===== config.mk =====
export PLATFORM = ihp-sg13g2
export DESIGN_NAME = mem_wb_stage
export DESIGN_NICKNAME = d
export VERILOG_FILES = /design/src/rtl/mem_wb_stage.sv
export SDC_FILE = /design/constraint.sdc
export NUM_CORES = 2
export LEC_CHECK = 0
export BUFFER_PORTS_ARGS = -buffer_cell sg13g2_buf_2
export CAP_MARGIN = 20
export CORE_ASPECT_RATIO = 1.5
export CORE_MARGIN = 20
export CORE_UTILIZATION = 62
export DETAILED_ROUTE_END_ITERATION = 7
export HOLD_SLACK_MARGIN = 0.15
export PLACE_DENSITY = 0.86
export SLEW_MARGIN = 20
export SYNTH_ARGS = -nofsm -noshare
export SYNTH_HDL_FRONTEND = slang
export SYNTH_SLANG_ARGS = --single-unit

===== constraint.sdc =====
create_clock -name clk -period 1.62 [get_ports clk]
set_input_delay 0.162 -clock clk [delete_from_list [all_inputs] [get_ports clk]]
set_output_delay 0.162 -clock clk [all_outputs]
set_load 0.02 [all_outputs]

===== src/rtl/mem_wb_stage.sv =====
// -----------------------------------------------------------------------------
// mem_wb_stage
//
// Memory and writeback half of the RV32I pipeline. Holds the word-addressed
// data memory, a load-latency FSM that holds a load in M for MEM_LATENCY extra
// cycles (raising StallMemM), the M->W pipeline register and the ResultW
// select mux.
//
// Parameters
//   DEPTH_WORDS  data memory size in 32-bit words (power of two)
//   MEM_LATENCY  extra stall cycles per load, 0..15 (0 = no stall)
//   INIT_FILE    name of a hex image; memory contents are undefined until
//                written
//
// Ports
//   clk          clock, all state on the rising edge
//   reset        synchronous, active-high
//   ALUResultM   address / ALU result from M stage
//   WriteDataM   store data
//   MemWriteM    store enable
//   ResultSrcM   00 ALU, 01 load data, 10 PC+4, 11 reserved
//   RegWriteM    register write enable
//   RdM          destination register
//   PCPlus4M     link value
//   StallMemM    stall request; M inputs must stay stable while high
//   ResultW      writeback value
//   RdW          writeback destination
//   RegWriteW    writeback enable
//   ReadDataW    registered load data
// -----------------------------------------------------------------------------
module mem_wb_stage #(
    parameter int DEPTH_WORDS = 64,
    parameter int MEM_LATENCY = 2,
    parameter     INIT_FILE   = "dmem.hex"
) (
    input  logic        clk,
    input  logic        reset,
    input  logic [31:0] ALUResultM,
    input  logic [31:0] WriteDataM,
    input  logic        MemWriteM,
    input  logic [1:0]  ResultSrcM,
    input  logic        RegWriteM,
    input  logic [4:0]  RdM,
    input  logic [31:0] PCPlus4M,
    output logic        StallMemM,
    output logic [31:0] ResultW,
    output logic [4:0]  RdW,
    output logic        RegWriteW,
    output logic [31:0] ReadDataW
);

    localparam int         IDX_W = $clog2(DEPTH_WORDS);
    localparam logic [3:0] LAT_C = 4'(MEM_LATENCY);

    typedef enum logic {S_IDLE, S_WAIT} state_t;

    state_t      state_q;
    logic [3:0]  cnt_q;

    logic [31:0] mem [DEPTH_WORDS];

    logic [IDX_W-1:0] idx;
    logic             load_m;
    logic             stall;
    logic [31:0]      rd_data;

    // W-stage register, next-state and current
    logic        regwrite_d, regwrite_q;
    logic [4:0]  rd_d, rd_q;
    logic [1:0]  src_d, src_q;
    logic [31:0] alu_d, alu_q;
    logic [31:0] pc4_d, pc4_q;
    logic [31:0] rdata_d, rdata_q;

    // Byte offset bits are dropped; upper address bits beyond the array wrap.
    assign idx     = ALUResultM[IDX_W+1:2];
    assign load_m  = (ResultSrcM == 2'b01) && RegWriteM;
    // The load is released in the cycle the counter reaches the latency;
    // with zero latency the counter sits at 0 and never stalls.
    assign stall   = !reset && load_m && (cnt_q != LAT_C);
    assign rd_data = mem[idx];

    // Keeps the image-name parameter referenced.
    localparam int unused_init_file_bits = $bits(INIT_FILE);

    // Stores commit only on the edge where the instruction leaves M.
    always_ff @(posedge clk) begin
        if (!reset && MemWriteM && !stall) begin
            mem[idx] <= WriteDataM;
        end
    end

    // Load-latency FSM
    always_ff @(posedge clk) begin
        if (reset) begin
            state_q <= S_IDLE;
            cnt_q   <= 4'd0;
        end else begin
            case (state_q)
                S_IDLE: begin
                    if (load_m && (MEM_LATENCY > 0)) begin
                        state_q <= S_WAIT;
                        cnt_q   <= 4'd1;
                    end
                end
                S_WAIT: begin
                    if (cnt_q == LAT_C) begin
                        state_q <= S_IDLE;
                        cnt_q   <= 4'd0;
                    end else begin
                        cnt_q <= cnt_q + 4'd1;
                    end
                end
                default: begin
                    state_q <= S_IDLE;
                    cnt_q   <= 4'd0;
                end
            endcase
        end
    end

    // A stalled M stage feeds a bubble into W.
    always_comb begin
        regwrite_d = RegWriteM;
        rd_d       = RdM;
        src_d      = ResultSrcM;
        alu_d      = ALUResultM;
        pc4_d      = PCPlus4M;
        rdata_d    = rd_data;
        if (stall) begin
            regwrite_d = 1'b0;
            rd_d       = 5'd0;
            src_d      = 2'b00;
            alu_d      = 32'd0;
            pc4_d      = 32'd0;
            rdata_d    = 32'd0;
        end
    end

    always_ff @(posedge clk) begin
        if (reset) begin
            regwrite_q <= 1'b0;
            rd_q       <= 5'd0;
            src_q      <= 2'b00;
            alu_q      <= 32'd0;
            pc4_q      <= 32'd0;
            rdata_q    <= 32'd0;
        end else begin
            regwrite_q <= regwrite_d;
            rd_q       <= rd_d;
            src_q      <= src_d;
            alu_q      <= alu_d;
            pc4_q      <= pc4_d;
            rdata_q    <= rdata_d;
        end
    end

    always_comb begin
        case (src_q)
            2'b00:   ResultW = alu_q;
            2'b01:   ResultW = rdata_q;
            2'b10:   ResultW = pc4_q;
            default: ResultW = 32'd0;
        endcase
    end

    assign StallMemM = stall;
    assign RdW       = rd_q;
    assign RegWriteW = regwrite_q;
    assign ReadDataW = rdata_q;

endmodule


; ---- Word-level counts from Yosys, hierarchy flattened
; Memories as Yosys holds them, arrays and structs flattened. A register that Yosys moved wholly into a read port is not among the register bits.
; Index checks and enable logic that the tools add are counted.
[word_totals]
regBits = 77
latchBits = 0
ram_bits = 2048
rom_bits = 0
in_bits = 107
wordCells = 34
memories = 1
[classes]
n_addsub = 1
mul = 0
div_mod_pow = 0
n_lt_le_gt_ge = 0
n_eq_ne = 6
shifts = 0
n_mux = 9
bitwise = 1
reduce_logical = 9
[mem_list]
columns = memory, depth, width, read_ports, rd_ports_with_merged_regs, write_ports, line_no
row1 = mem, 64, 32, 1, 1, 1, 60  ; logic [31:0] mem [DEPTH_WORDS];
[ops]
columns = op, count
row1 = case mux 32 bit (3 select lines), 1
row2 = 2-to-1 mux 4 bit, 2
row3 = case mux 4 bit (2 select lines), 1
row4 = logical AND 1 bit, 5
row5 = "adder 4 x 1 -> 4 bit, second input constant", 1
row6 = "== test 2 x 1 -> 1 bit, second input constant", 2
row7 = "== test 4 x 2 -> 1 bit, second input constant", 1
row8 = 2-to-1 mux 1 bit, 4
row9 = "!= test 4 x 2 -> 1 bit, second input constant", 1
row10 = "== test 2 bit, second input constant", 1
row11 = zero test 1 bit, 2
row12 = zero test 2 bit, 1
row13 = "!= test 2 bit, second input constant", 1
row14 = case mux 1 bit (2 select lines), 1
row15 = OR reduction 2 bit, 1
row16 = NOT 1 bit, 1

; ---- Depth between registers and ports, before layout
[logic_depth]
word_depth = 8
mapped_depth = 11

; ---- Least setup slack after synthesis
; No wires, ideal clock.
[synth_path]
kind = register to register
from = reg cnt_q[1]
to = mem mem[47][10]
t_arrival_ns = 1.273
required_time_ns = 1.498
slack_ns = 0.225
stages_incl_launch_ff = 12
n_path_buf = 5
synth_period_minus_slack_ns = 1.395
cell_sequence = dfrbpq_1 > buf_16 > nor2b_2 > a21oi_2 > nor3_2 > buf_8 > nand3_1 > buf_8 > nor2_2 > buf_8 > buf_16 > mux2_1
[synth_via]
elab_chain_cells = 6
[synth_lines]
columns = item, line_no
row1 = start: declaration, 58  ; logic [3:0] cnt_q;
row2 = start signal: assignment, 111  ; cnt_q <= cnt_q + 4'd1;
row3 = != test 4 x 2 -> 1 bit, 80  ; assign stall = !reset && load_m && (cnt_q != LAT_C);
row4 = logical AND 1 bit, 80
row5 = zero test 1 bit, 88  ; if (!reset && MemWriteM && !stall) begin
row6 = logical AND 1 bit, 88
row7 = 2-to-1 mux 1 bit, 88
row8 = 2-to-1 mux 1 bit (implied by the code), 89  ; mem[idx] <= WriteDataM;
row9 = end: declaration, 60
; No other way between the ends.

==> reports/results.md <==
* **outcome** finished with violations
* **failing checks** fanout limit, setup timing
* **Switching Share** 0.1902
* **clock tree skew after final layout** 0.01685 ns
* **number of nets at the end of the flow** 11150
* **Die Y** 712.7 um
* **number of antenna violations at the first check in global routing** 2
* **class of the worst hold path** in -> reg
* **ratio of cells with drive above 1 in the final layout** 0.1588
* **final worst setup slack** -0.2590 ns
* **Crit-path slowest cell** sg13g2_nand4_1
* **leading area contributor after synthesis** sg13g2_dfrbpq_1
* **ranking of synthesized cells by instance count** 2427 x sg13g2_mux2_1, 2157 x sg13g2_dfrbpq_1, 324 x sg13g2_a22oi_1, 286 x sg13g2_buf_1, 256 x sg13g2_buf_8
* **actual slew at the worst max-slew pin** 0.5679 ns
* **first-iteration detailed-routing DRC count** 13759
* **Clock Tree Buf Depth** 4
* **Clock Latency Late Sink** 0.47 ns
* **share of the synthesized area in the top cell type** 0.5649
* **initial core utilization** 0.6236
* **Chip Width** 488.5 um
* **Total Die Area** 348100 sq um
* **drt pass-1 iters** 5
* **synthesized area per cell** 25.66 sq um
* **Yosys warnings** 1
* **kind of critical path** in -> reg
* **vias in the first global route** 81936
* **Metal2 Wirelength** 280700 um
* **number of buffers created by CTS** 351
* **wire length of the first global-routing pass** 811700 um
* **remaining number of nets flagged by the antenna check after routing** 0
* **clock input transition at the sequential cells of the worst setup and hold paths** 0.03 ns
* **Tcrit/Tclk final** 1.160
* **reported leakage power** 6589 nW
* **count of final hold-check violations** 0
* **summed instance area of the synthesized netlist** 187100 sq um
* **main area contributors after synthesis** sg13g2_dfrbpq_1 56%, sg13g2_mux2_1 24%, sg13g2_mux4_1 3.5%
* **number of max-fanout violations in the final report** 1
* **highest cell delay on the worst timing path** 0.41 ns
* **register share of total power** 0.549
* **total of buffers placed on input and output ports** 177
* **Power Total** 145.1 mW
* **setup slack of the most critical reg-to-reg path** -0.14 ns
* **total Metal3 wirelength after detailed routing** 232900 um
* **fill cell count** 7786
* **number of distinct standard cells referenced by the synthesized netlist** 37
* **Power Density** 608.3 nW/um^2
* **Critical Path RT** 1.97 ns
* **number of max-cap violations** 0
* **wire length per cell** 59.47 um
* **gr usage total** 0.2117
* **worst-case headroom to the max-slew limit** 0.7735
* **final std cells w/o fill** 11087
* **worst-path fanout max** 7
* **core footprint** 300000 sq um
* **data arrival time of the critical path** 2.23 ns
* **part of the power in the clock network** 0.379
* **setup repair after global routing missed its margin** true
* **CP startpoint kind** input port
* **overall via count from detail_route** 91668
* **final routed wirelength across all metal layers** 659400 um
* **most numerous cell on the critical path** sg13g2_buf_2
* **fin. max-slew vios** 0
* **highest clock rate** 0.5322 GHz
* **P_sw** 27.60 mW
* **post-synthesis to final-layout area growth** 27.54%
* **main flop type after synthesis** sg13g2_dfrbpq_1
* **Int Pwr** 117.5 mW
* **Worst VDD drop** 0.01552 V
* **# setup viols final** 902
* **critical path, cell by cell** buf_2 -> buf_8 -> buf_8 -> inv_2 -> nor2_1 -> buf_8 -> buf_2 -> a22oi_1 -> nand4_1 -> buf_4 -> a221oi_1 -> buf_2 -> a21oi_1 -> buf_2
* **H-tree levels** 6
* **crit path capture type** register
* **logic gate share of total power** 0.073
* **clock net sink count** 2157
* **Tmin final** 1.879 ns
* **CTS tree** done
* **Vias/cell** 8.268
* **Row Count** 177
* **Remaining Overflow, GRT** 0
* **share of synthesized area occupied by flip-flops and latches** 0.5649
* **flip-flop and latch count after synthesis** 2157
* **tapcells inserted** 0
* **number of I/O pins** 178
* **estimated wirelength of the detail-placed design** 346800 um
* **most frequent cell after synthesis** sg13g2_mux2_1
* **largest net degree at the start of global routing** 17
* **worst hold slack** 0.2536 ns
* **Root Buffer** sg13g2_buf_16
* **Metal4 wire length** 142000 um
* **Cell Count Post-Placement** 10452
* **post-detailed-route DRC marker count** 0
* **Syn Inst Count** 7291
* **global placer's final weighted congestion** 0.4988
layout make-up:
cell class	count	area, sq um	share of cell area
Clock buffer	394	17850	0.07482
Timing Repair Buffer	2119	31870	0.1336
Multi-Input combinational cell	4236	67370	0.2824
Tie cell	2157	15650	0.06562
Antenna cell	3	16.33	0.00006845
Sequential cell	2157	105700	0.4430
Inverter	21	127.0	0.0005324
cell families (layout without fill, tap and decap cells):
kind of cell | count (synthesis) | count (layout) | share of synthesized area
mux | 2597 | 2597 | 0.2701
flops | 2157 | 2157 | 0.5649
compound gates | 991 | 991 | 0.05694
buf+inv | 897 | 2534 | 0.07607
simple gates | 648 | 648 | 0.03193
other cells | 1 | 2160 | 0.00003880
power groups by stage:
stage / Sequential, mW / Clock, mW / Combinational, mW
floorplan: 78.9 / 0 / 5.77
global placement: 79.3 / 0 / 8.06
detailed placement: 79.5 / 0 / 8.31
global route: 79.7 / 55.5 / 10.8
finish: 79.6 / 55.0 / 10.6
CTS: 79.1 / 52.4 / 8.96
flip-flops by register name, indices dropped and copies added, names as in the netlist:
signal / cells
ReadDataW: 32
RegWriteW: 1
mem: 2048
src_q: 2
pc4_q: 32
state_q: 1
alu_q: 32
RdW: 5
cnt_q: 4
metal layers:
metal / GRT usage / part of all wire
Metal2: 0.5250 / 0.43
Metal3: 0.2764 / 0.35
Metal4: 0.07490 / 0.22
Metal5: 0.0008082 / 0.0057
cells in the final DEF, fill, tap and decap left out, types with 3 or more instances in the layout:
| cell | instances |
|---|---|
| sg13g2_a21o_1 | 53 |
| sg13g2_a21oi_1 | 224 |
| sg13g2_a21oi_2 | 10 |
| sg13g2_a221oi_1 | 163 |
| sg13g2_a22oi_1 | 324 |
| sg13g2_and2_1 | 112 |
| sg13g2_and3_1 | 18 |
| sg13g2_and3_2 | 3 |
| sg13g2_and4_1 | 21 |
| sg13g2_and4_2 | 3 |
| sg13g2_antennanp | 3 |
| sg13g2_buf_1 | 732 |
| sg13g2_buf_16 | 553 |
| sg13g2_buf_2 | 489 |
| sg13g2_buf_4 | 152 |
| sg13g2_buf_8 | 427 |
| sg13g2_dfrbpq_1 | 2153 |
| sg13g2_dfrbpq_2 | 4 |
| sg13g2_dlygate4sd3_1 | 160 |
| sg13g2_inv_1 | 18 |
| sg13g2_mux2_1 | 2422 |
| sg13g2_mux2_2 | 5 |
| sg13g2_mux4_1 | 170 |
| sg13g2_nand2_1 | 77 |
| sg13g2_nand2_2 | 39 |
| sg13g2_nand2b_1 | 37 |
| sg13g2_nand3_1 | 60 |
| sg13g2_nand3b_1 | 15 |
| sg13g2_nand4_1 | 13 |
| sg13g2_nor2_1 | 102 |
| sg13g2_nor2_2 | 49 |
| sg13g2_nor2b_1 | 46 |
| sg13g2_nor2b_2 | 20 |
| sg13g2_nor3_1 | 9 |
| sg13g2_nor4_1 | 10 |
| sg13g2_o21ai_1 | 217 |
| sg13g2_or2_1 | 9 |
| sg13g2_tiehi | 2157 |
critical path, delay by kind of cell:
kind	cells	cell delay [ns]
compound gates	3	0.46
buf+inv	9	1.09
simple gates	2	0.52
per-stage QoR:
step	setup TNS [ns]	cell area, sq um	worst slack [ns]	util
2_1_floorplan	0	202700	0.2252	-
3_3_place_gp	-144.08	215100	-0.5531	0.7169
3_5_place_dp	-204.73	215100	-0.6005	0.7170
4_1_cts	-0.01358	235400	-0.004986	0.7848
5_1_grt	-109.74	238600	-0.1894	0.7953
6_report	-36.05	238600	-0.2590	0.7953
worst paths after layout:
kind	startpoint	to	depth (start not counted)
setup / recovery	ALUResultM[2]	ReadDataW[29]	14
hold / removal	PCPlus4M[20]	pc4_q[20]	3
setup reg to reg	cnt_q[1]	mem[14][27]	10
hold reg to reg	mem[36][1]	mem[36][1]	1
timing repair:
action,4_1_cts,5_1_grt
resized for setup,24,262
setup endpoints to repair,41,1157
pin swaps,3,41
hold buffers,145,15
setup buffers,3,81
hold endpoints to repair,687,15
No activity file was read; power rests on OpenSTA's default activity.
